--- config.mk ---
export PLATFORM = asap7
export DESIGN_NAME = spi_mem_loader_flat
export DESIGN_NICKNAME = d
export VERILOG_FILES = /design/src/rtl/spi_loader_pkg.sv /design/src/rtl/spi_mem_loader_if.sv /design/src/rtl/spi_sync_edge.sv /design/src/rtl/spi_mem_loader.sv /design/src/flat_wrapper.sv
export SDC_FILE = /design/constraint.sdc
export NUM_CORES = 1
export LEC_CHECK = 0
export ABC_AREA = 1
export BUFFER_PORTS_ARGS = -buffer_cell BUFx2_ASAP7_75t_R
export CAP_MARGIN = 20
export CORE_ASPECT_RATIO = 0.75
export CORE_MARGIN = 1
export CORE_UTILIZATION = 40
export CORNER = WC
export CTS_BUF_LIST = BUFx4_ASAP7_75t_R BUFx8_ASAP7_75t_R
export CTS_CLUSTER_DIAMETER = 30
export DETAILED_ROUTE_END_ITERATION = 6
export GPL_TIMING_DRIVEN = 1
export HOLD_SLACK_MARGIN = 12.0
export SYNTH_ARGS = -nofsm -noshare
export SYNTH_HDL_FRONTEND = slang
export SYNTH_SLANG_ARGS = --single-unit
--- constraint.sdc ---
# times in ps, capacitances in fF
create_clock -name clock -period 590 [get_ports clock]
set_input_delay 29.5 -clock clock [delete_from_list [all_inputs] [get_ports clock]]
set_output_delay 29.5 -clock clock [all_outputs]
set_load 3 [all_outputs]
--- src/rtl/spi_loader_pkg.sv ---
// Shared command codes and state encoding for the SPI memory loader.
package spi_loader_pkg;

    localparam logic [7:0] CMD_WRITE = 8'h02;
    localparam logic [7:0] CMD_READ  = 8'h03;

    typedef enum logic [2:0] {
        IDLE,
        CMD,
        ADDR,
        WDATA,
        RDATA,
        IGNORE
    } loader_state_t;

endpackage

--- src/rtl/spi_mem_loader_if.sv ---
// Port A bus of dual_port_ram as seen by the SPI loader (master) and the RAM (slave).
interface spi_mem_loader_if #(
    parameter int ADDR_WIDTH = 8,
    parameter int DATA_WIDTH = 32
);

    logic                  mem_en;
    logic                  mem_we;
    logic [ADDR_WIDTH-1:0] mem_addr;
    logic [DATA_WIDTH-1:0] mem_wdata;
    logic [DATA_WIDTH-1:0] mem_rdata;

    modport master (
        output mem_en,
        output mem_we,
        output mem_addr,
        output mem_wdata,
        input  mem_rdata
    );

    modport slave (
        input  mem_en,
        input  mem_we,
        input  mem_addr,
        input  mem_wdata,
        output mem_rdata
    );

endinterface

--- src/rtl/spi_sync_edge.sv ---
// Synchronizer chains for the asynchronous SPI pins plus sclk/cs_n edge detection.
module spi_sync_edge #(
    parameter int SYNC_STAGES = 2
) (
    input  logic clock,
    input  logic reset,
    input  logic i_sclk,
    input  logic i_cs_n,
    input  logic i_mosi,
    output logic o_sclk_rise,
    output logic o_sclk_fall,
    output logic o_cs_fall,
    output logic o_cs_rise,
    output logic o_cs_n,
    output logic o_mosi
);

    logic [SYNC_STAGES-1:0] r_sclk_sync;
    logic [SYNC_STAGES-1:0] r_cs_sync;
    logic [SYNC_STAGES-1:0] r_mosi_sync;
    logic                   r_sclk_d;
    logic                   r_cs_d;
    logic [SYNC_STAGES:0]   w_sclk_shift;
    logic [SYNC_STAGES:0]   w_cs_shift;
    logic [SYNC_STAGES:0]   w_mosi_shift;
    logic                   w_sclk_s;
    logic                   w_cs_s;

    assign w_sclk_shift = {r_sclk_sync, i_sclk};
    assign w_cs_shift   = {r_cs_sync, i_cs_n};
    assign w_mosi_shift = {r_mosi_sync, i_mosi};

    assign w_sclk_s = r_sclk_sync[SYNC_STAGES-1];
    assign w_cs_s   = r_cs_sync[SYNC_STAGES-1];

    // cs_n resets to the deselected level so busy is low out of reset.
    always_ff @(posedge clock) begin
        if (!reset) begin
            r_sclk_sync <= '0;
            r_cs_sync   <= '1;
            r_mosi_sync <= '0;
            r_sclk_d    <= 1'b0;
            r_cs_d      <= 1'b1;
        end else begin
            r_sclk_sync <= w_sclk_shift[SYNC_STAGES-1:0];
            r_cs_sync   <= w_cs_shift[SYNC_STAGES-1:0];
            r_mosi_sync <= w_mosi_shift[SYNC_STAGES-1:0];
            r_sclk_d    <= w_sclk_s;
            r_cs_d      <= w_cs_s;
        end
    end

    assign o_sclk_rise = w_sclk_s & ~r_sclk_d;
    assign o_sclk_fall = ~w_sclk_s & r_sclk_d;
    assign o_cs_fall   = ~w_cs_s & r_cs_d;
    assign o_cs_rise   = w_cs_s & ~r_cs_d;
    assign o_cs_n      = w_cs_s;
    assign o_mosi      = r_mosi_sync[SYNC_STAGES-1];

endmodule

--- src/rtl/spi_mem_loader.sv ---
// SPI mode-0 slave that writes program words into RAM port A and reads them back.
module spi_mem_loader
    import spi_loader_pkg::*;
#(
    parameter int ADDR_WIDTH  = 8,
    parameter int DATA_WIDTH  = 32,
    parameter int SYNC_STAGES = 2
) (
    input  logic clock,
    input  logic reset,
    input  logic sclk,
    input  logic cs_n,
    input  logic mosi,
    output logic miso,
    output logic busy,
    output logic load_done,
    output logic cmd_err,
    spi_mem_loader_if.master mem
);

    localparam int NBYTES = DATA_WIDTH / 8;
    localparam int BIDX_W = (NBYTES > 1) ? $clog2(NBYTES) : 1;
    localparam int TXC_W  = $clog2(DATA_WIDTH);

    logic w_sclk_rise;
    logic w_sclk_fall;
    logic w_cs_fall;
    logic w_cs_rise;
    logic w_cs_n_s;
    logic w_mosi_s;

    loader_state_t r_state;
    loader_state_t w_state_next;

    logic [2:0]            r_bit_cnt;
    logic [6:0]            r_byte_sr;
    logic [BIDX_W-1:0]     r_byte_idx;
    logic [DATA_WIDTH-1:0] r_word;
    logic [DATA_WIDTH-1:0] r_tx;
    logic [DATA_WIDTH-1:0] r_prefetch;
    logic [ADDR_WIDTH-1:0] r_addr;
    logic [TXC_W-1:0]      r_tx_bits;
    logic                  r_rise_seen;
    logic                  r_rd_wait;
    logic                  r_rd_first;
    logic                  r_is_write;
    logic                  r_wrote_any;
    logic                  r_mem_en;
    logic                  r_mem_we;
    logic [ADDR_WIDTH-1:0] r_mem_addr;
    logic [DATA_WIDTH-1:0] r_mem_wdata;
    logic                  r_load_done;
    logic                  r_cmd_err;

    logic [7:0]            w_byte_next;
    logic                  w_byte_done;
    logic [DATA_WIDTH-1:0] w_word_next;
    logic                  w_issue_write;
    logic                  w_issue_first_rd;
    logic                  w_word_end;
    logic                  w_set_err;

    spi_sync_edge #(
        .SYNC_STAGES(SYNC_STAGES)
    ) u_sync (
        .clock      (clock),
        .reset      (reset),
        .i_sclk     (sclk),
        .i_cs_n     (cs_n),
        .i_mosi     (mosi),
        .o_sclk_rise(w_sclk_rise),
        .o_sclk_fall(w_sclk_fall),
        .o_cs_fall  (w_cs_fall),
        .o_cs_rise  (w_cs_rise),
        .o_cs_n     (w_cs_n_s),
        .o_mosi     (w_mosi_s)
    );

    assign w_byte_next = {r_byte_sr, w_mosi_s};
    assign w_byte_done = w_sclk_rise && (r_bit_cnt == 3'd7);
    assign w_word_next = (r_word << 8) | DATA_WIDTH'(w_byte_next);

    always_ff @(posedge clock) begin
        if (!reset) begin
            r_state <= IDLE;
        end else begin
            r_state <= w_state_next;
        end
    end

    // cs_n rise wins over everything, including an sclk edge in the same cycle.
    always_comb begin
        w_state_next     = r_state;
        w_issue_write    = 1'b0;
        w_issue_first_rd = 1'b0;
        w_word_end       = 1'b0;
        w_set_err        = 1'b0;
        if (w_cs_rise) begin
            w_state_next = IDLE;
        end else if (w_cs_fall) begin
            w_state_next = CMD;
        end else begin
            case (r_state)
                CMD: begin
                    if (w_byte_done) begin
                        if (w_byte_next == CMD_WRITE || w_byte_next == CMD_READ) begin
                            w_state_next = ADDR;
                        end else begin
                            w_state_next = IGNORE;
                            w_set_err    = 1'b1;
                        end
                    end
                end
                ADDR: begin
                    if (w_byte_done) begin
                        if (r_is_write) begin
                            w_state_next = WDATA;
                        end else begin
                            w_state_next     = RDATA;
                            w_issue_first_rd = 1'b1;
                        end
                    end
                end
                WDATA: begin
                    if (w_byte_done && r_byte_idx == BIDX_W'(NBYTES - 1)) begin
                        w_issue_write = 1'b1;
                    end
                end
                RDATA: begin
                    if (w_sclk_fall && r_rise_seen && r_tx_bits == TXC_W'(DATA_WIDTH - 1)) begin
                        w_word_end = 1'b1;
                    end
                end
                default: ;
            endcase
        end
    end

    always_ff @(posedge clock) begin
        if (!reset) begin
            r_bit_cnt   <= '0;
            r_byte_sr   <= '0;
            r_byte_idx  <= '0;
            r_word      <= '0;
            r_tx        <= '0;
            r_prefetch  <= '0;
            r_addr      <= '0;
            r_tx_bits   <= '0;
            r_rise_seen <= 1'b0;
            r_rd_wait   <= 1'b0;
            r_rd_first  <= 1'b0;
            r_is_write  <= 1'b0;
            r_wrote_any <= 1'b0;
            r_mem_en    <= 1'b0;
            r_mem_we    <= 1'b0;
            r_mem_addr  <= '0;
            r_mem_wdata <= '0;
            r_load_done <= 1'b0;
            r_cmd_err   <= 1'b0;
        end else begin
            r_mem_en    <= 1'b0;
            r_mem_we    <= 1'b0;
            r_load_done <= 1'b0;
            r_rd_wait   <= r_mem_en && !r_mem_we;
            if (w_cs_rise) begin
                r_load_done <= r_wrote_any;
                r_wrote_any <= 1'b0;
            end else if (w_cs_fall) begin
                r_bit_cnt   <= '0;
                r_byte_sr   <= '0;
                r_byte_idx  <= '0;
                r_word      <= '0;
                r_tx        <= '0;
                r_tx_bits   <= '0;
                r_rise_seen <= 1'b0;
                r_rd_first  <= 1'b0;
                r_wrote_any <= 1'b0;
                r_cmd_err   <= 1'b0;
            end else begin
                if (w_sclk_rise && r_state != IDLE) begin
                    r_bit_cnt <= r_bit_cnt + 3'd1;
                    r_byte_sr <= w_byte_next[6:0];
                end
                if (r_state == CMD && w_byte_done) begin
                    r_is_write <= (w_byte_next == CMD_WRITE);
                end
                if (w_set_err) begin
                    r_cmd_err <= 1'b1;
                end
                if (r_state == ADDR && w_byte_done) begin
                    r_addr <= w_byte_next[ADDR_WIDTH-1:0];
                end
                if (r_state == WDATA && w_byte_done) begin
                    r_word     <= w_word_next;
                    r_byte_idx <= w_issue_write ? '0 : r_byte_idx + 1'b1;
                end
                if (w_issue_write) begin
                    r_mem_en    <= 1'b1;
                    r_mem_we    <= 1'b1;
                    r_mem_addr  <= r_addr;
                    r_mem_wdata <= w_word_next;
                    r_addr      <= r_addr + 1'b1;
                    r_wrote_any <= 1'b1;
                end
                if (w_issue_first_rd) begin
                    r_mem_en   <= 1'b1;
                    r_mem_addr <= w_byte_next[ADDR_WIDTH-1:0];
                    r_rd_first <= 1'b1;
                end
                // miso only shifts on a fall that follows a data-phase rise.
                if (r_state == RDATA) begin
                    if (w_sclk_rise) begin
                        r_rise_seen <= 1'b1;
                    end else if (w_sclk_fall && r_rise_seen) begin
                        r_rise_seen <= 1'b0;
                        r_tx_bits   <= w_word_end ? '0 : r_tx_bits + 1'b1;
                        r_tx        <= w_word_end ? r_prefetch : (r_tx << 1);
                    end
                    if (r_rd_wait) begin
                        if (r_rd_first) begin
                            r_tx       <= mem.mem_rdata;
                            r_rd_first <= 1'b0;
                        end else begin
                            r_prefetch <= mem.mem_rdata;
                        end
                    end
                    if ((r_rd_wait && r_rd_first) || w_word_end) begin
                        r_mem_en   <= 1'b1;
                        r_mem_addr <= r_addr + 1'b1;
                        r_addr     <= r_addr + 1'b1;
                    end
                end
            end
        end
    end

    assign miso          = (r_state == RDATA) ? r_tx[DATA_WIDTH-1] : 1'b0;
    assign busy          = ~w_cs_n_s;
    assign load_done     = r_load_done;
    assign cmd_err       = r_cmd_err;
    assign mem.mem_en    = r_mem_en;
    assign mem.mem_we    = r_mem_we;
    assign mem.mem_addr  = r_mem_addr;
    assign mem.mem_wdata = r_mem_wdata;

endmodule

--- src/flat_wrapper.sv ---
// flat-port wrapper written by rule: the top's interface ports become plain ports
module spi_mem_loader_flat import spi_loader_pkg::*;
#(
    parameter int ADDR_WIDTH  = 8,
    parameter int DATA_WIDTH  = 32,
    parameter int SYNC_STAGES = 2
)
  (clock, reset, sclk, cs_n, mosi, miso, busy, load_done, cmd_err, mem_mem_en, mem_mem_we, mem_mem_addr, mem_mem_wdata, mem_mem_rdata);
  spi_mem_loader_if #(.ADDR_WIDTH(ADDR_WIDTH), .DATA_WIDTH(DATA_WIDTH)) mem_i ();
  input  logic clock;
  input  logic reset;
  input  logic sclk;
  input  logic cs_n;
  input  logic mosi;
  output logic miso;
  output logic busy;
  output logic load_done;
  output logic cmd_err;
  output wire logic [$bits(mem_i.mem_en)-1:0] mem_mem_en;
  output wire logic [$bits(mem_i.mem_we)-1:0] mem_mem_we;
  output wire logic [$bits(mem_i.mem_addr)-1:0] mem_mem_addr;
  output wire logic [$bits(mem_i.mem_wdata)-1:0] mem_mem_wdata;
  input wire logic [$bits(mem_i.mem_rdata)-1:0] mem_mem_rdata;
  assign mem_mem_en = mem_i.mem_en;
  assign mem_mem_we = mem_i.mem_we;
  assign mem_mem_addr = mem_i.mem_addr;
  assign mem_mem_wdata = mem_i.mem_wdata;
  assign mem_i.mem_rdata = mem_mem_rdata;
  spi_mem_loader #(.ADDR_WIDTH(ADDR_WIDTH), .DATA_WIDTH(DATA_WIDTH), .SYNC_STAGES(SYNC_STAGES)) u_core (.clock(clock), .reset(reset), .sclk(sclk), .cs_n(cs_n), .mosi(mosi), .miso(miso), .busy(busy), .load_done(load_done), .cmd_err(cmd_err), .mem(mem_i));
endmodule
--- asap7_excerpts/config.mk ---
# Excerpt of asap7/config.mk
# A value set with ?= is a default, which the design's own settings replace.
export DONT_USE_CELLS          = *x1p*_ASAP7* *xp*_ASAP7*
export DONT_USE_CELLS          += SDF* ICG*
export PLACE_DENSITY ?= 0.60
export MIN_ROUTING_LAYER       ?= M2
export MIN_CLK_ROUTING_LAYER   ?= M4
export MAX_ROUTING_LAYER       ?= M7
--- asap7_excerpts/tech.lef ---
# Excerpt of asap7/lef/asap7_tech_1x_201209.lef
LAYER M2
  TYPE ROUTING ;
  DIRECTION HORIZONTAL ;
  WIDTH 0.018 ;
  PITCH 0.045 0.036 ;
END M2
LAYER M3
  TYPE ROUTING ;
  DIRECTION VERTICAL ;
  PITCH 0.036 ;
  WIDTH 0.018 ;
END M3
LAYER M4
  TYPE ROUTING ;
  DIRECTION HORIZONTAL ;
  PITCH 0.048 ;
  WIDTH 0.024 ;
END M4
LAYER M5
  TYPE ROUTING ;
  DIRECTION VERTICAL ;
  PITCH 0.048 ;
  WIDTH 0.024 ;
END M5
LAYER M6
  TYPE ROUTING ;
  DIRECTION HORIZONTAL ;
  PITCH 0.064 ;
  WIDTH 0.032 ;
END M6
LAYER M7
  TYPE ROUTING ;
  DIRECTION VERTICAL ;
  PITCH 0.064 ;
  WIDTH 0.032 ;
  TYPE ROUTING ;
  DIRECTION VERTICAL ;
END M7
# Excerpt of asap7/lef/asap7sc7p5t_28_R_1x_220121a.lef
SITE asap7sc7p5t
  CLASS CORE ;
  SIZE 0.054 BY 0.270 ;
END asap7sc7p5t
--- asap7_excerpts/setRC.tcl ---
# Excerpt of asap7/setRC.tcl
# Resistance in kohm and capacitance in fF, per um of wire. Final timing uses extracted values instead.
set_layer_rc -layer M2 -resistance 4.62311E-02 -capacitance 1.84542E-01
set_layer_rc -layer M3 -resistance 3.63251E-02 -capacitance 1.53955E-01
set_layer_rc -layer M4 -resistance 2.03083E-02 -capacitance 1.89434E-01
set_layer_rc -layer M5 -resistance 1.93005E-02 -capacitance 1.71593E-01
set_layer_rc -layer M6 -resistance 1.18619E-02 -capacitance 1.76146E-01
set_layer_rc -layer M7 -resistance 1.25311E-02 -capacitance 1.47030E-01
set_wire_rc -signal -resistance 3.23151E-02 -capacitance 1.73323E-01
set_wire_rc -clock -resistance 5.13971E-02 -capacitance 1.44549E-01
--- asap7_excerpts/cells.lib ---
/* Excerpt of the cell library that the flow read, with its values unchanged. It holds, for a
   selection of cell families, the type with the most total area after synthesis of run 1. Some
   cells of the worst setup path after synthesis of run 1 are included. Delay tables are given for
   some arcs of that path. All files have the units and conditions of the first. Other cells,
   attributes and tables are omitted. */
/* asap7/lib/NLDM/asap7sc7p5t_AO_RVT_SS_nldm_211120.lib.gz */
library (asap7sc7p5t_AO_RVT_SS_nldm_211120) {
  delay_model : table_lookup;
  capacitive_load_unit (1,ff);
  leakage_power_unit : "1pW";
  time_unit : "1ps";
  voltage_unit : "1V";
  nom_temperature : 100;
  nom_voltage : 0.63;
  operating_conditions (PVT_0P63V_100C) {
    process : 1;
    temperature : 100;
    voltage : 0.63;
  }
  cell (AOI21x1_ASAP7_75t_R) {
    area : 0.11664;
    leakage_power () {
      value : 1808.77;
    }
    pin (Y) {
      direction : output;
      function : "(!A1 * !B) + (!A2 * !B)";
      max_capacitance : 23.04;
    }
    pin (A1) {
      direction : input;
      capacitance : 1.02945;
      rise_capacitance : 1.02081;
      fall_capacitance : 1.02945;
    }
    pin (A2) {
      direction : input;
      capacitance : 0.885352;
      rise_capacitance : 0.885352;
      fall_capacitance : 0.883103;
    }
    pin (B) {
      direction : input;
      capacitance : 1.06635;
      rise_capacitance : 1.06635;
      fall_capacitance : 1.06424;
    }
  }
}
/* asap7/lib/NLDM/asap7sc7p5t_INVBUF_RVT_SS_nldm_220122.lib.gz */
library (asap7sc7p5t_INVBUF_RVT_SS_nldm_211120) {
  lu_table_template (delay_template_7x7_x1) {
    variable_1 : input_net_transition;
    variable_2 : total_output_net_capacitance;
  }
  cell (INVx2_ASAP7_75t_R) {
    area : 0.05832;
    pin (Y) {
      direction : output;
      function : "!A";
      max_capacitance : 92.16;
      timing () {
        related_pin : "A";
        timing_sense : negative_unate;
        timing_type : combinational;
        cell_rise (delay_template_7x7_x1) {
          index_1 ("5, 10, 20, 40, 80, 160, 320");
          index_2 ("1.44, 2.88, 5.76, 11.52, 23.04, 46.08, 92.16");
          values ( \
            "9.24584, 13.9292, 23.2217, 41.7422, 78.5059, 152.194, 299.513", \
            "10.9434, 15.7006, 24.985, 43.476, 80.2601, 153.899, 301.223", \
            "14.43, 19.3887, 28.6687, 47.0249, 83.9176, 157.628, 304.745", \
            "19.1038, 26.0429, 36.1645, 54.5015, 91.3986, 164.954, 312.827", \
            "25.2373, 34.8508, 49.1032, 69.9361, 106.631, 179.957, 326.987", \
            "33.0349, 46.119, 65.9546, 95.3076, 137.415, 210.504, 357.275", \
            "42.7588, 60.8245, 88.3944, 128.872, 187.182, 271.311, 419" \
          );
        }
      }
    }
    pin (A) {
      direction : input;
      capacitance : 1.10936;
      rise_capacitance : 1.10936;
      fall_capacitance : 1.10765;
    }
  }
}
/* asap7/lib/NLDM/asap7sc7p5t_OA_RVT_SS_nldm_211120.lib.gz */
library (asap7sc7p5t_OA_RVT_SS_nldm_211120) {
  lu_table_template (delay_template_7x7_x1) {
    variable_1 : input_net_transition;
    variable_2 : total_output_net_capacitance;
  }
  cell (OA21x2_ASAP7_75t_R) {
    area : 0.10206;
    leakage_power () {
      value : 2495.68;
    }
    pin (Y) {
      direction : output;
      function : "(A1 * B) + (A2 * B)";
      max_capacitance : 92.16;
    }
    pin (A1) {
      direction : input;
      capacitance : 0.513005;
      rise_capacitance : 0.508331;
      fall_capacitance : 0.513005;
    }
    pin (A2) {
      direction : input;
      capacitance : 0.542924;
      rise_capacitance : 0.542924;
      fall_capacitance : 0.542145;
    }
    pin (B) {
      direction : input;
      capacitance : 0.531608;
      rise_capacitance : 0.531608;
      fall_capacitance : 0.525547;
    }
  }
  cell (OAI21x1_ASAP7_75t_R) {
    area : 0.11664;
    pin (Y) {
      direction : output;
      function : "(!A1 * !A2) + (!B)";
      max_capacitance : 46.08;
      timing () {
        related_pin : "A2";
        timing_sense : negative_unate;
        timing_type : combinational;
        cell_fall (delay_template_7x7_x1) {
          index_1 ("5, 10, 20, 40, 80, 160, 320");
          index_2 ("0.72, 1.44, 2.88, 5.76, 11.52, 23.04, 46.08");
          values ( \
            "10.9472, 14.1369, 20.4552, 33.0275, 58.1278, 108.28, 208.552", \
            "12.3579, 15.5577, 21.8697, 34.47, 59.5622, 109.704, 209.95", \
            "14.9205, 18.25, 24.5321, 37.1609, 62.2959, 112.46, 212.663", \
            "18.8855, 22.7291, 29.7873, 42.5537, 67.5374, 117.713, 217.985", \
            "24.6344, 29.6402, 38.1555, 52.697, 78.3975, 128.618, 228.891", \
            "32.2809, 39.1273, 50.472, 68.7485, 98.4103, 150.549, 250.888", \
            "42.4295, 51.7722, 67.3985, 91.4847, 128.525, 189.659, 293.727" \
          );
        }
      }
    }
    pin (A1) {
      direction : input;
      capacitance : 1.02824;
      rise_capacitance : 1.02824;
      fall_capacitance : 1.01848;
    }
    pin (A2) {
      direction : input;
      capacitance : 0.874367;
      rise_capacitance : 0.874367;
      fall_capacitance : 0.872499;
    }
    pin (B) {
      direction : input;
      capacitance : 1.16756;
      rise_capacitance : 1.16664;
      fall_capacitance : 1.16756;
    }
  }
}
/* asap7/lib/NLDM/asap7sc7p5t_SEQ_RVT_SS_nldm_220123.lib */
library (asap7sc7p5t_SEQ_RVT_SS_nldm_220123) {
  cell (DFFHQNx1_ASAP7_75t_R) {
    area : 0.2916;
    leakage_power () {
      value : 3148.24;
    }
    pin (QN) {
      direction : output;
      function : "IQN";
      max_capacitance : 46.08;
    }
    pin (CLK) {
      direction : input;
      capacitance : 0.446638;
      rise_capacitance : 0.446567;
      fall_capacitance : 0.446638;
    }
    pin (D) {
      direction : input;
      capacitance : 0.524726;
      rise_capacitance : 0.524726;
      fall_capacitance : 0.518657;
    }
    ff (IQN,IQNN) {
      clocked_on : "CLK";
      next_state : "!D";
    }
  }
}
/* asap7/lib/NLDM/asap7sc7p5t_SIMPLE_RVT_SS_nldm_211120.lib.gz */
library (asap7sc7p5t_SIMPLE_RVT_SS_nldm_211120) {
  cell (NOR2x1_ASAP7_75t_R) {
    area : 0.08748;
    leakage_power () {
      value : 1352.53;
    }
    pin (Y) {
      direction : output;
      function : "(!A * !B)";
      max_capacitance : 46.08;
    }
    pin (A) {
      direction : input;
      capacitance : 0.940205;
      rise_capacitance : 0.913092;
      fall_capacitance : 0.940205;
    }
    pin (B) {
      direction : input;
      capacitance : 0.955654;
      rise_capacitance : 0.955654;
      fall_capacitance : 0.953931;
    }
  }
}
# Word-level counts from Yosys, hierarchy flattened
# Cells that the tools add are included.
# Widths: inputs -> output; s select.
totals:
  latch_bits: 0
  rom_bits: 0
  ram_bits: 0
  mem_count: 0
  output_inout_bits: 46
  register_bits: 173
classes:
  multipliers: 0
  add_sub_neg: 4
  div: 0
  order_cmp: 0
  eq_ne: 14
  reduce_logical: 37
  n_bitwise: 13
  shift: 0
  muxes: 69
op_table:
  columns: ["op", "count"]
  rows:
  - ["$mux 32", 7]
  - ["$mux 8", 8]
  - ["$mux 24", 2]
  - ["$mux 1", 35]
  - ["$or 32x8->32", 1]
  - ["$mux 5", 5]
  - ["$mux 3", 6]
  - ["$eq 8x2->1 const B", 2]
  - ["$reduce_and 3->1", 5]
  - ["$mux 7", 2]
  - ["$reduce_and 2->1", 6]
  - ["$reduce_bool 2->1", 6]
  - ["$logic_and 1x1->1", 10]
  - ["$reduce_bool 3->1", 3]
  - ["$add 8x1->8 const B", 1]
  - ["$not 1->1", 8]
  - ["$eq 3x2->1 const B", 2]
  - ["$eq 3x3->1 const B", 2]
  - ["$mux 2", 3]
  - ["$ne 3x2->1 const B", 2]
  - ["$pmux 3 s2", 1]
  - ["$add 5x1->5 const B", 1]
  - ["$eq 5x5->1 const B", 1]
  - ["$reduce_and 5->1", 1]
  - ["other kinds (12)", 17]

# Depth between registers and ports, before layout
# Gate-level depths: netlist of run 1.
logic_depth:
  depth_word: 15
  depth_mapped: 10

# By module
# From an unflattened synthesis of run 1, not the netlist that was laid out.
unflattened:
  hier_cells: 1178
  area_unflattened_um2: 141.995
by_module_without_submodules:
  columns: ["mod", "area_per_inst_um2", "seq_area_each_um2", "cells_each", "instances"]
  rows:
  - ["spi_mem_loader", 138.043, 48.114, 1151, 1]
  - ["spi_sync_edge", 3.951, 2.333, 27, 1]

# Worst setup path after synthesis of run 1
# No wires, ideal clock.
synth_timing:
  path_kind: "register to register"
  from: "register u_core.u_sync.r_cs_sync[1]"
  to: "register u_core.r_mem_addr[6] (netlist: u_core.mem.mem_addr[6])"
  period_less_slack_ps: 505.0
  arrival_time_ps: 475.6
  slack_ps: 85.0
  stages_incl_launch_ff: 10
  t_required_ps: 560.6
  path_buffers: 1
  cell_sequence: "DFFHQNx1 > BUFx6f > XNOR2x1 > NAND3x1 > OAI21x1 > OAI21x1 > NAND2x2 > INVx2 > NOR2x1 > NOR2x2"
synth_between:
  elab_chain_len: 8
  elab_cells_between_ends: 17
synth_rtl:
  columns: ["item", "line_no", "rtl"]
  rows:
  - ["from (decl)", "spi_sync_edge.sv:19", "logic [SYNC_STAGES-1:0] r_cs_sync;"]
  - ["from (signal assigned)", "spi_sync_edge.sv:46", "r_cs_sync <= w_cs_shift[SYNC_STAGES-1:0];"]
  - ["$not 1->1", "spi_sync_edge.sv:55", "assign o_cs_fall = ~w_cs_s & r_cs_d;"]
  - ["$and 1x1->1", "spi_sync_edge.sv:55", null]
  - ["$mux 1", "spi_mem_loader.sv:100", "end else if (w_cs_fall) begin"]
  - ["$mux 1", "spi_mem_loader.sv:98", "if (w_cs_rise) begin"]
  - ["$mux 8", "spi_mem_loader.sv:197", "if (w_issue_write) begin"]
  - ["$mux 8", "spi_mem_loader.sv:205", "if (w_issue_first_rd) begin"]
  - ["$mux 8", "spi_mem_loader.sv:227", "if ((r_rd_wait && r_rd_first) || w_word_end) begin"]
  - ["$mux 8", "spi_mem_loader.sv:211", "if (r_state == RDATA) begin"]
  - ["to (signal assigned)", "spi_mem_loader.sv:200", "r_mem_addr <= r_addr;"]
  - ["to (signal assigned)", "spi_mem_loader.sv:207", "r_mem_addr <= w_byte_next[ADDR_WIDTH-1:0];"]
  - ["to (signal assigned)", "spi_mem_loader.sv:229", "r_mem_addr <= r_addr + 1'b1;"]
  - ["to (decl)", "spi_mem_loader.sv:50", "logic [ADDR_WIDTH-1:0] r_mem_addr;"]
# Several ways; a longest one is shown, not always the timed one.
# A chain may end at the register's enable or synchronous reset.

# Worst setup path after layout of run 1
layout_timing:
  from: "register u_core.u_sync.r_cs_sync[1]"
  to: "register u_core.r_addr[6]"
layout_between:
  elab_chain_len: 7
  elab_cells_between_ends: 14
layout_rtl:
  columns: ["item", "line_no", "rtl"]
  rows:
  - ["$not 1->1", "spi_sync_edge.sv:55", null]
  - ["$and 1x1->1", "spi_sync_edge.sv:55", null]
  - ["$mux 1", "spi_mem_loader.sv:100", null]
  - ["$mux 1", "spi_mem_loader.sv:98", null]
  - ["$mux 8 / $logic_or 1x1->1 (equally long branches)", "spi_mem_loader.sv:197, spi_mem_loader.sv:227", null]
  - ["$mux 8", "spi_mem_loader.sv:227", null]
  - ["$mux 8", "spi_mem_loader.sv:211", null]
  - ["to (signal assigned)", "spi_mem_loader.sv:191", "r_addr <= w_byte_next[ADDR_WIDTH-1:0];"]
  - ["to (signal assigned)", "spi_mem_loader.sv:202", "r_addr <= r_addr + 1'b1;"]
  - ["to (signal assigned)", "spi_mem_loader.sv:230", "r_addr <= r_addr + 1'b1;"]
  - ["to (decl)", "spi_mem_loader.sv:41", "logic [ADDR_WIDTH-1:0] r_addr;"]
# Several ways; a longest one is shown, not always the timed one.

# Cells and area after synthesis of run 1, for the excerpt's cell types
synth_cell_usage:
  columns: ["lib_cell", "count", "total_area_um2"]
  rows:
  - ["DFFHQNx1", 173, 50.447]
  - ["OA21x2", 151, 15.411]
  - ["OAI21x1", 80, 9.331]
  - ["NOR2x1", 95, 8.311]
  - ["AOI21x1", 59, 6.882]
  - ["INVx2", 4, 0.233]
  - ["types not in the excerpt (22)", 485, 40.576]
  - ["total", 1047, 131.191]

# Worst setup path after synthesis of run 1, arc by arc
# No wires, ideal clock.
synth_launch:
  path_kind: "register to register"
  launch_clock_arrival_ps: 0.0
synth_arcs:
  columns: ["lib_cell", "pins", "edge_in_out", "in_slew_ps", "fanout", "load_fF", "arc_delay_ps", "out_arrival_ps"]
  rows:
  - ["DFFHQNx1", "CLK to QN", "rise to fall", 0.0, 2, 4.12, 96.7, 96.7]
  - ["BUFx6f", "A to Y", "fall to fall", 66.4, 6, 5.47, 45.6, 142.3]
  - ["XNOR2x1", "A to Y", "fall to fall", 18.7, 5, 5.53, 52.0, 194.3]
  - ["NAND3x1", "C to Y", "fall to rise", 64.2, 2, 1.80, 48.9, 243.2]
  - ["OAI21x1", "A2 to Y", "rise to fall", 54.4, 4, 3.23, 34.4, 277.6]
  - ["OAI21x1", "A2 to Y", "fall to rise", 42.9, 6, 8.02, 71.2, 348.8]
  - ["NAND2x2", "B to Y", "rise to fall", 124.3, 10, 8.70, 57.8, 406.6]
  - ["INVx2", "A to Y", "fall to rise", 69.3, 2, 1.83, 26.0, 432.6]
  - ["NOR2x1", "A to Y", "rise to fall", 31.4, 1, 1.92, 27.7, 460.3]
  - ["NOR2x2", "B to Y", "fall to rise", 30.3, 1, 0.52, 15.2, 475.6]
synth_capture:
  arrival_time_ps: 475.6
  t_required_ps: 560.6
  slack_ps: 85.0

==> impl_results.md, run 1 <==
* Result of the run: complete, no violations
* CTS Hold Bufs at 74
* Grt total ovfl at 0
* Max-slew violation total from the final report at 0
* Synth Net Count at about 1100
* Critical path's most frequent cell: NOR2x1_ASAP7_75t_R
* Routed wire per std cell at 1.991 µm
* Post-detailed-routing wire length at 2.598 mm
* Number of placed instances, taps included at ~1200
* Total clock buffers created by CTS at 17
* Count of unique library cells instantiated by Yosys at 28
* Number of buffers inserted by port buffering at 82
* Clock Pin Slew Worst Setup and Hold Paths at approximately 28 ps
* Cell-by-cell listing of the critical path: XNOR2x1 -> NAND3x2 -> NOR2x1 -> BUFx3 -> NOR2x1 -> OAI21x1 -> NAND2x1 -> AOI21x1
* Critical path startpoint: u_core.u_sync.r_cs_sync[1]
* Ports placed on the boundary at 83
* Cell with the most instances after synthesis: DFFHQNx1_ASAP7_75t_R
* Hold Path Class: in -> reg
* Number of synthesis warnings at 1
* Number of global-route vias before repair at 8274
* Cell Rows at 57
* Part of the cycle the worst path needs at 90.08%
* Number of max-cap violations at 0
* Area of the die at about 410 µm²
* Synthesized-area fraction occupied by ao, oa, aoi and oai cells at 30.27%
* Final period demand of the worst path at 531.5 ps
* Area growth from synthesis to final layout at 12.45%
* Wl on M2 at 1.286 mm
* Most used DFF post-synth: DFFHQNx1_ASAP7_75t_R
* Share of synthesized area occupied by flip-flops and latches at 38.45%
* Dominant combinational cell family by area after synthesis: compound AO/OA/AOI/OAI gates
* Number of detailed-routing iterations run before antenna repair at 4
* Achievable frequency at 1882 MHz
* Critical R2R Launch: u_core.u_sync.r_cs_sync[1]
* Register bit count reported by yosys at 173
* Amount of wire on M3 after detailed routing at 1.117 mm
* Number of nets in the layout at 1215
* DIE WIDTH at 22.91 µm
* Share of Yosys cell area claimed by the top area cell type at 38.45%
* Detailed placer's ending HPWL at 1.763 mm
* Post-CTS Resized at 0
* Routability congestion estimate at 0.5443
* Main area contributors after synthesis: DFFHQNx1_ASAP7_75t_R 38%, OA21x2_ASAP7_75t_R 12%, OAI21x1_ASAP7_75t_R 7.1%
* Final total negative setup slack at 0 ps
* Worst Skew at 9.172 ps
* Share of synthesized cell area in full adder, half adder and majority cells at 0%
* First DRT Iteration DRCs at 116
* Worst hold path cell count at 5
* Depth of the CTS H-tree at 4
* Starting density of the core at 40.90%
* Antenna Violating Nets Remaining at 0
* Worst supply voltage drop on vdd at 1.461 mV
* Critical Path Slowest Stage Cell: DFFHQNx1_ASAP7_75t_R
* Worst-case clock buffer depth at 2
* Hold Crit Start: sclk
* Critical Path AT at roughly 620 ps
* Category of the most critical setup path: reg -> reg
* Number of diodes added for antenna fixing at 0
* Final-report hold violation count at 0
* Synth top cells by count: 173 x DFFHQNx1_ASAP7_75t_R, 151 x OA21x2_ASAP7_75t_R, 113 x INVx1_ASAP7_75t_R, 95 x NOR2x1_ASAP7_75t_R, 80 x OAI21x1_ASAP7_75t_R
* Setup bufs post-CTS at 0
* Via-per-instance ratio at 6.834
* Basic-gate share of the synthesized area counting and, or, nand and nor cells at approximately 23%
* First-pass GRT wire length at between 4 and 5 mm
* DRC viols at 0
* Headroom to the max-slew limit at 22.42%
* CTS tree: built
* CP peak stage delay at around 120 ps
* Routed length on M4 at around 130 µm
* WP data required at 677 ps
* Chip Height at 17.68 µm
* Proportion of layout cells with a drive suffix above 1 at 40.39%
* Total power density per cell area at 3406 nW/µm²
* Clock Root Buffer: BUFx4_ASAP7_75t_R
* Pin count of the biggest net entering global routing at between 60 and 70
* Post-route non-filler standard cell count at 1305
* Setup crit end kind: flip-flop
* Number of vias after detailed routing at 8918
* Unrepaired setup endpoints after global routing: false
* Xor and xnor area share after synthesis at 0.8669%
* Setup violators final at 0
* Clock latency on the worst-skew pair at ~120 ps
* Startpoint type of the worst setup path: flip-flop
* Area of the placeable core at 320.8 µm²
* Mean cell area of the mapped netlist at 0.1253 µm²
* Worst reg-to-reg path cell count at 8
* Syn Inst Count at 1047
* Top fanout value on the critical path at 25
* Proportion of register bits with asynchronous set or reset after synthesis at 0%
* Combined global-route utilization of all metal layers at 7.881%
* TritonCTS Sinks at 173
* Library cell with the largest summed area after synthesis: DFFHQNx1_ASAP7_75t_R
* Leakage power figure at 2.113 µW
* Slew @ Worst Pin at 248.3 ps
* Synthesized area at 131.2 µm²
## logic make-up (layout without fill, tap and decap cells)
family                    Yosys count  count (layout)
buffers and inverters             186             330
DFF                               173             173
AOI/OAI and AO/OA                 372             372
and+or+nand+nor                   309             309
xor gates and xnor gates            7               7
## placed cells by master, fill, tap and decap left out, types with 33 or more instances in the layout
cell / instances
NAND2x1_ASAP7_75t_R: 68
NOR2x1_ASAP7_75t_R: 95
AND2x2_ASAP7_75t_R: 57
OR2x2_ASAP7_75t_R: 33
OA21x2_ASAP7_75t_R: 151
INVx1_ASAP7_75t_R: 110
BUFx2_ASAP7_75t_R: 171
DFFHQNx1_ASAP7_75t_R: 173
OAI21x1_ASAP7_75t_R: 80
AOI21x1_ASAP7_75t_R: 59
AO21x1_ASAP7_75t_R: 62
## worst max-delay path, delay by kind of cell (launching register included)
| family | cells | cell delay (ps) |
|---|---|---|
| flops | 1 | 122 |
| buf+inv | 1 | 87 |
| compound gates | 2 | 48 |
| simple gates | 4 | 164 |
| xor+xnor | 1 | 78 |
## final cells by class
| class | count | area (µm²) |
|---|---|---|
| Fill cell | 1691 | 173.3 |
| Multi-Input combinational cell | 688 | 70.42 |
| Sequential cell | 173 | 50.45 |
| Timing Repair Buffer | 181 | 13.52 |
| Inverter | 117 | 5.249 |
| Clock buffer | 21 | 3.528 |
| Tap cell | 114 | 3.324 |
| Clock inverter | 11 | 1.035 |
## stage by stage
| step | setup slack [ps] | power [µW] | util (%) | area, µm² | hold slack [ps] |
|---|---|---|---|---|---|
| after global placement | 73.03 | 303.5 | 42.86 | 137.5 | 65.24 |
| after global routing | 24.53 | 515.1 | 45.99 | 147.5 | 12.43 |
| final | 58.55 | 502.4 | 45.99 | 147.5 | 18.64 |
| after CTS | 54.03 | 506.2 | 45.96 | 147.4 | 13.81 |
| after floorplan | 85.02 | 298.0 | - | 131.2 | 39.13 |
| after detailed placement | 62.06 | 303.5 | 42.86 | 137.5 | 65.08 |
## registers in the layout, indices dropped and copies added, names as in the netlist, 2 cells and up
register and flops:
u_core.r_byte_idx 2, u_core.r_state 3, u_core.r_prefetch 32, u_core.u_sync.r_sclk_sync 2
u_core.r_word 24, u_core.u_sync.r_mosi_sync 2, u_core.mem.mem_addr 8, u_core.r_tx_bits 5
u_core.r_bit_cnt 3, u_core.r_addr 8, u_core.r_byte_sr 7, u_core.mem.mem_wdata 32
u_core.r_tx 32, u_core.u_sync.r_cs_sync 2
## report_power, final
group / switching [µW] / internal [µW] / leakage, µW
combinational: 12.8 / 10.5 / 1.59
sequential: 0.721 / 274 / 0.436
clock: 105 / 98.1 / 0.0833
## routing by layer
metal  GRT usage [%]  share of wire, %  vias up
M7                 0                 0        -
M6                 0                 0        0
M5             1.896               2.6        0
M4             1.670               4.8       78
M3             13.58                43      341
M2             21.56                49     4832
M1                 -                 -     3667
## worst paths after layout
kind | endpoint | slack [ps]
max | u_core.r_addr[6] | 59
min | u_core.u_sync.r_sclk_sync[0] | 19
max reg2reg | u_core.r_addr[6] | 59
min reg2reg | u_core.u_sync.r_mosi_sync[1] | 68
No activity file was read; power rests on OpenSTA's default activity.
==> run 2, diff against run 1 <==
--- a/config.mk
+++ b/config.mk
@@ -17,6 +17,7 @@
 export DETAILED_ROUTE_END_ITERATION = 6
 export GPL_TIMING_DRIVEN = 1
 export HOLD_SLACK_MARGIN = 12.0
+export PLACE_DENSITY = 0.58
 export SYNTH_ARGS = -nofsm -noshare
 export SYNTH_HDL_FRONTEND = slang
 export SYNTH_SLANG_ARGS = --single-unit
==> constraint.sdc (replaced) <==
# times in ps, capacitances in fF
create_clock -name clock -period 551 [get_ports clock]
set_input_delay 27.55 -clock clock [delete_from_list [all_inputs] [get_ports clock]]
set_output_delay 27.55 -clock clock [all_outputs]
set_load 2 [all_outputs]
==> run 2 against run 1 <==
Sequential share of layout area down 0.98 points. Global-route usage is 0.15 points higher. Largest power group unchanged. Via count increased by 3.4%. First-iteration DRC count increased by 16%. Sequential power up 7%. Largest cell class unchanged. Sequential cell count did not move. Register-to-register slack worse by 38 ps. Utilization up 1.4 points.
==> impl_results.md, run 2 (synthesized netlist as in run 1, its figures left out) <==
* Most frequent cells in the layout: 209 x BUFx2_ASAP7_75t_R, 173 x DFFHQNx1_ASAP7_75t_R, 151 x OA21x2_ASAP7_75t_R
* Final-report hold violation count at 0 (unchanged)
* Total placed instance area at 137.6 µm² (about the same)
* Area of the placeable core at 320.8 µm² (unchanged)
* Final non-filler cell area at 151.9 µm² (+2.9%)
* Routability congestion estimate at 0.5384 (-1.1%)
* Hold Path Class: in -> reg
* Tightest hold margin at 18.16 ps (-0.4838 ps)
* Depth of the CTS H-tree at 4 (unchanged)
* Area growth from synthesis to final layout at 15.76%
* Clock latency on the worst-skew pair at 123 ps (+5 ps)
* Detailed placer's ending HPWL at 1.754 mm (-0.50%)
* DIE WIDTH at 22.91 µm (unchanged)
* Cell Rows at 57 (unchanged)
* DRC viols at 0 (unchanged)
* Top fanout value on the critical path at 12 (-52%)
* Clock Pin Slew Worst Setup and Hold Paths at 34 ps (+6 ps)
* Clock Root Buffer: BUFx4_ASAP7_75t_R
* Total power density per cell area at 3595 nW/µm² (+5.6%)
* Achievable frequency at 1883 MHz (about the same)
* Category of the most critical setup path: reg -> reg
* Number of nets in the layout at 1254 (+3.2%)
* Post-detailed-routing wire length at 2.657 mm (+2.3%)
* First DRT Iteration DRCs at 134 (+16%)
* Setup crit end kind: flip-flop
* Part of the cycle the worst path needs at 96.36% (+6.3 points)
* WP data required at 664 ps (-12 ps)
* Number of diodes added for antenna fixing at 0 (unchanged)
* Leakage power figure at 2.179 µW (+3.1%)
* Final core utilization at 47.34% (+1.4 points)
* Number of buffers inserted by port buffering at 82 (unchanged)
* Combined global-route utilization of all metal layers at 8.027% (+0.15 points)
* Pin count of the biggest net entering global routing at 80 (+23%)
* Worst Skew at 10.30 ps (+1.131 ps)
* Via-per-instance ratio at 6.863 (+0.43%)
* Worst-case clock buffer depth at 2 (unchanged)
* Headroom to the max-slew limit at 20.05% (-2.4 points)
* Critical Path AT at 644 ps (+26 ps)
* Number of global-route vias before repair at 8418 (+1.7%)
* Slew @ Worst Pin at 255.9 ps (+7.583 ps)
* Setup bufs post-CTS at 0 (unchanged)
* Startpoint type of the worst setup path: flip-flop
* Setup violators final at 0 (unchanged)
* TritonCTS Sinks at 173 (unchanged)
* Filler Cell Count at 1679 (-0.71%)
* Most common cell after layout, fill and taps aside: BUFx2_ASAP7_75t_R
* Ports placed on the boundary at 83 (unchanged)
* First-pass GRT wire length at 4.260 mm (+1.7%)
* Routed wire per std cell at 1.977 µm (-0.70%)
* Antenna Violating Nets Remaining at 0 (unchanged)
* Worst supply voltage drop on vdd at 1.523 mV (+4.2%)
* Max-slew violation total from the final report at 0 (unchanged)
* Chip Height at 17.68 µm (unchanged)
* Area of the die at 405.1 µm² (unchanged)
* Proportion of layout cells with a drive suffix above 1 at 42.28% (+1.9 points)
* Total clock buffers created by CTS at 17 (unchanged)
* Final period demand of the worst path at 530.9 ps (-0.5089 ps)
* Grt total ovfl at 0 (unchanged)
* CTS tree: built
* Number of placed instances, taps included at 1198 (unchanged)
* Number of detailed-routing iterations run before antenna repair at 3 (-1)
* Post-route non-filler standard cell count at 1344 (+3.0%)
* Result of the run: complete, no violations
* Number of max-cap violations at 0 (unchanged)
* Number of vias after detailed routing at 9224 (+3.4%)
* Unrepaired setup endpoints after global routing: true
* Starting density of the core at 40.90% (unchanged)
[run 2: cell count changes in the layout (fill, tap and decap cells not counted), sizes merged]
cell / change
BUF: +35
CKINVDC: +7
INV: -3
[run 2: power breakdown]
group / internal, µW / switching [µW]
Combinational: 12.7 / 14.4
Sequential: 293 / 0.536
Clock: 96.4 / 127
Total: 402 / 142
[run 2: what timing repair did]
item | CTS | global route
hold buffers | 97 | 17
endpoints found under the hold margin | 73 | 18
endpoints found under the setup margin | 0 | 1
gates resized for setup | 0 | 0
[run 2: path summary, 6_finish.rpt]
| path | startpoint | end | slack [ps] | depth (start not counted) |
|---|---|---|---|---|
| max | u_core.u_sync.r_sclk_sync[1] | u_core.r_word[6] | 20 | 8 |
| min | mem_mem_rdata[0] | u_core.r_prefetch[0] | 18 | 5 |
| max reg2reg | u_core.u_sync.r_sclk_sync[1] | u_core.r_word[6] | 20 | 8 |
| min reg2reg | u_core.u_sync.r_sclk_sync[0] | u_core.u_sync.r_sclk_sync[1] | 64 | 1 |
[run 2: stage by stage]
stage / setup slack, ps / TNS (ps) / total power (µW)
floorplan: 55.22 / 0 / 319.0
global placement: 40.87 / 0 / 324.9
detailed placement: 34.19 / 0 / 324.9
CTS: 25.44 / 0 / 548.1
global route: -0.09698 / -0.09698 / 560.0
finish: 20.05 / 0 / 545.9
[run 2: area by class of cell]
| class | instances | area [µm²] | area share, % |
|---|---|---|---|
| Multi-Input combinational cell | 688 | 70.42 | 46.37 |
| Clock buffer | 17 | 2.901 | 1.911 |
| Timing Repair Buffer | 220 | 16.43 | 10.82 |
| Tap cell | 114 | 3.324 | 2.189 |
| Sequential cell | 173 | 50.45 | 33.22 |
| Clock inverter | 15 | 3.091 | 2.035 |
| Inverter | 117 | 5.249 | 3.456 |
[run 2: routing by layer]
layer / GRT usage (%) / wire length, µm / up-vias
M3: 13.64 / 1137 / 349
M2: 21.76 / 1288 / 5054
M4: 2.267 / 165 / 76
M7: 0 / 0 / -
M1: - / - / 3745
M6: 0 / 0 / 0
M5: 1.856 / 67 / 0
[run 2: worst max-delay path: stages (launching register included)]
cell and delay, ps:
DFFHQNx1_ASAP7_75t_R 96, INVx1_ASAP7_75t_R 34, AND2x2_ASAP7_75t_R 53, NAND2x1_ASAP7_75t_R 45, INVx1_ASAP7_75t_R 24, NAND2x1_ASAP7_75t_R 79
NOR2x1_ASAP7_75t_R 97, AO22x1_ASAP7_75t_R 57, AND2x2_ASAP7_75t_R 31
==> run 3, diff against run 2 <==
--- a/config.mk
+++ b/config.mk
@@ -6,7 +6,6 @@
 export NUM_CORES = 1
 export LEC_CHECK = 0
 export ABC_AREA = 1
-export BUFFER_PORTS_ARGS = -buffer_cell BUFx2_ASAP7_75t_R
 export CAP_MARGIN = 20
 export CORE_ASPECT_RATIO = 0.75
 export CORE_MARGIN = 1
@@ -15,9 +14,11 @@
 export CTS_BUF_LIST = BUFx4_ASAP7_75t_R BUFx8_ASAP7_75t_R
 export CTS_CLUSTER_DIAMETER = 30
 export DETAILED_ROUTE_END_ITERATION = 6
+export DONT_BUFFER_PORTS = 1
 export GPL_TIMING_DRIVEN = 1
 export HOLD_SLACK_MARGIN = 12.0
-export PLACE_DENSITY = 0.58
+export PLACE_DENSITY = 0.56
+export SLEW_MARGIN = 25
 export SYNTH_ARGS = -nofsm -noshare
 export SYNTH_HDL_FRONTEND = slang
 export SYNTH_SLANG_ARGS = --single-unit
==> run 3 against run 2 <==
Non-clock buffer count decreased by 39. Maximum frequency increased by 1.4%. Sequential power about the same. Sequential share of layout area increased by 0.79 points. Design area decreased by 2.3%. Via count decreased by 2.0%. Final cell count decreased by 2.9%. Register-to-register slack improved by 7 ps. Setup slack improved by 7.3 ps. Clock-buffer cell count increased by 4. Hold slack improved by 2.8 ps. Critical endpoint is now u_core.r_prefetch[4].
==> impl_results.md, run 3 (synthesized netlist as in run 1, its figures left out) <==
* DRC viols at 0 (unchanged)
* Clock Pin Slew Worst Setup and Hold Paths at 29 ps (-4 ps)
* Number of max-cap violations at 0 (unchanged)
* Chip Height at 17.68 µm (unchanged)
* Worst supply voltage drop on vdd at 1.836 mV (+21%)
* Critical Path AT at 638 ps (-7 ps)
* Via-per-instance ratio at 6.926 (+0.92%)
* Antenna Violating Nets Remaining at 0 (unchanged)
* Unrepaired setup endpoints after global routing: false
* Post-detailed-routing wire length at 2.737 mm (+3.0%)
* Number of detailed-routing iterations run before antenna repair at 4 (+1)
* Starting density of the core at 40.90% (unchanged)
* Clock Root Buffer: BUFx4_ASAP7_75t_R
* Total power density per cell area at 3638 nW/µm² (+1.2%)
* Number of diodes added for antenna fixing at 0 (unchanged)
* Detailed placer's ending HPWL at 1.738 mm (-0.88%)
* Total clock buffers created by CTS at 17 (unchanged)
* Number of buffers inserted by port buffering at 0 (-100%)
* Worst-case clock buffer depth at 2 (unchanged)
* Worst Skew at 8.381 ps (-1.922 ps)
* Area of the die at 405.1 µm² (unchanged)
* Achievable frequency at 1910 MHz (+1.4%)
* Headroom to the max-slew limit at 35.02% (+15 points)
* Leakage power figure at 2.105 µW (-3.4%)
* Most common cell after layout, fill and taps aside: DFFHQNx1_ASAP7_75t_R
* Category of the most critical setup path: reg -> reg
* Pin count of the biggest net entering global routing at 96 (+20%)
* Grt total ovfl at 0 (unchanged)
* Slew @ Worst Pin at 207.9 ps (-47.91 ps)
* Final period demand of the worst path at 523.6 ps (-7.316 ps)
* DIE WIDTH at 22.91 µm (unchanged)
* Most frequent cells in the layout: 173 x DFFHQNx1_ASAP7_75t_R, 167 x BUFx2_ASAP7_75t_R, 151 x OA21x2_ASAP7_75t_R
* Number of global-route vias before repair at 8302 (-1.4%)
* TritonCTS Sinks at 173 (unchanged)
* Startpoint type of the worst setup path: flip-flop
* First DRT Iteration DRCs at 151 (+13%)
* Max-slew violation total from the final report at 0 (unchanged)
* Setup violators final at 0 (unchanged)
* Area growth from synthesis to final layout at 13.06%
* Cell Rows at 57 (unchanged)
* First-pass GRT wire length at 4.297 mm (+0.87%)
* Final total negative setup slack at 0 ps (unchanged)
* CTS Hold Bufs at 131 (+35%)
* Part of the cycle the worst path needs at 95.03% (-1.3 points)
* Setup bufs post-CTS at 0 (unchanged)
* Routability congestion estimate at 0.5301 (-1.5%)
* Area of the placeable core at 320.8 µm² (unchanged)
* Routed wire per std cell at 2.097 µm (+6.1%)
* CTS tree: built
* Number of vias after detailed routing at 9039 (-2.0%)
* Depth of the CTS H-tree at 4 (unchanged)
* Number of nets in the layout at 1215 (-3.1%)
* Final core utilization at 46.24% (-1.1 points)
* WP data required at 665 ps (about the same)
* Top fanout value on the critical path at 20 (+8)
* Final-report hold violation count at 0 (unchanged)
* Proportion of layout cells with a drive suffix above 1 at 40.39% (-1.9 points)
* Combined global-route utilization of all metal layers at 8.196% (+0.17 points)
* Ports placed on the boundary at 83 (unchanged)
* Result of the run: complete, no violations
* Clock latency on the worst-skew pair at 122 ps (about the same)
* Hold Path Class: in -> reg
* Setup crit end kind: flip-flop
## run 3: cell count changes in the layout (fill, tap and decap cells not counted)
cell / delta
BUFx2_ASAP7_75t_R: -42
CKINVDCx8_ASAP7_75t_R: -4
BUFx8_ASAP7_75t_R: +3
INVx2_ASAP7_75t_R: +3
BUFx12f_ASAP7_75t_R: +2
BUFx3_ASAP7_75t_R: -2
BUFx4_ASAP7_75t_R: +2
BUFx6f_ASAP7_75t_R: +2
CKINVDCx5p33_ASAP7_75t_R: -2
INVx4_ASAP7_75t_R: -1
INVx5_ASAP7_75t_R: +1
INVx6_ASAP7_75t_R: -1
## run 3: through the flow
stage | cell area (µm²) | total power, µW | cells | setup slack [ps] | hold slack (ps)
finish | 148.3 | 539.6 | 1305 | 27.37 | 20.98
global route | 148.3 | 553.8 | 1305 | 5.442 | 12.05
CTS | 146.6 | 540.9 | 1281 | 28.90 | 12.16
detailed placement | 132.2 | 317.6 | 1118 | 47.00 | 34.66
global placement | 131.7 | 317.7 | 1116 | 50.48 | 34.18
floorplan | 131.2 | 319.0 | 1047 | 55.22 | 37.18
## run 3: path summary, 6_finish.rpt
kind         slack, ps                    startpoint                           end  cells past startpoint
max reg2reg         27    u_core.u_sync.r_cs_sync[1]          u_core.r_prefetch[4]                      8
min reg2reg         65  u_core.u_sync.r_mosi_sync[0]  u_core.u_sync.r_mosi_sync[1]                      1
min                 21             mem_mem_rdata[28]         u_core.r_prefetch[28]                      5
max                 27    u_core.u_sync.r_cs_sync[1]          u_core.r_prefetch[4]                      8
## run 3: area by class of cell
cell class | instances | area, µm²
Timing Repair Buffer | 181 | 14.19
Clock inverter | 11 | 1.254
Inverter | 117 | 5.234
Tap cell | 114 | 3.324
Fill cell | 1622 | 172.5
Clock buffer | 21 | 3.455
Multi-Input combinational cell | 688 | 70.42
Sequential cell | 173 | 50.45
## run 3: critical path: stages (launching register included)
cell,delay (ps)
DFFHQNx1_ASAP7_75t_R,115
XOR2x2_ASAP7_75t_R,76
NOR2x1_ASAP7_75t_R,31
AND3x1_ASAP7_75t_R,101
BUFx6f_ASAP7_75t_R,69
NOR2x1_ASAP7_75t_R,23
AO21x1_ASAP7_75t_R,35
BUFx2_ASAP7_75t_R,29
AND2x2_ASAP7_75t_R,28
## run 3: layer usage
layer / share of wire [%] / GRT usage (%) / routed length (µm)
M7: 0 / 0 / 0
M6: 0 / 0 / 0
M5: 3.0 / 2.162 / 83
M4: 6.5 / 2.666 / 179
M3: 43 / 14.06 / 1170
M2: 48 / 21.50 / 1304
## run 3: power breakdown
group,leakage [µW],switching (µW),internal [µW]
Sequential,0.436,0.722,293
Combinational,1.59,14.5,13.1
Clock,0.0816,113,103
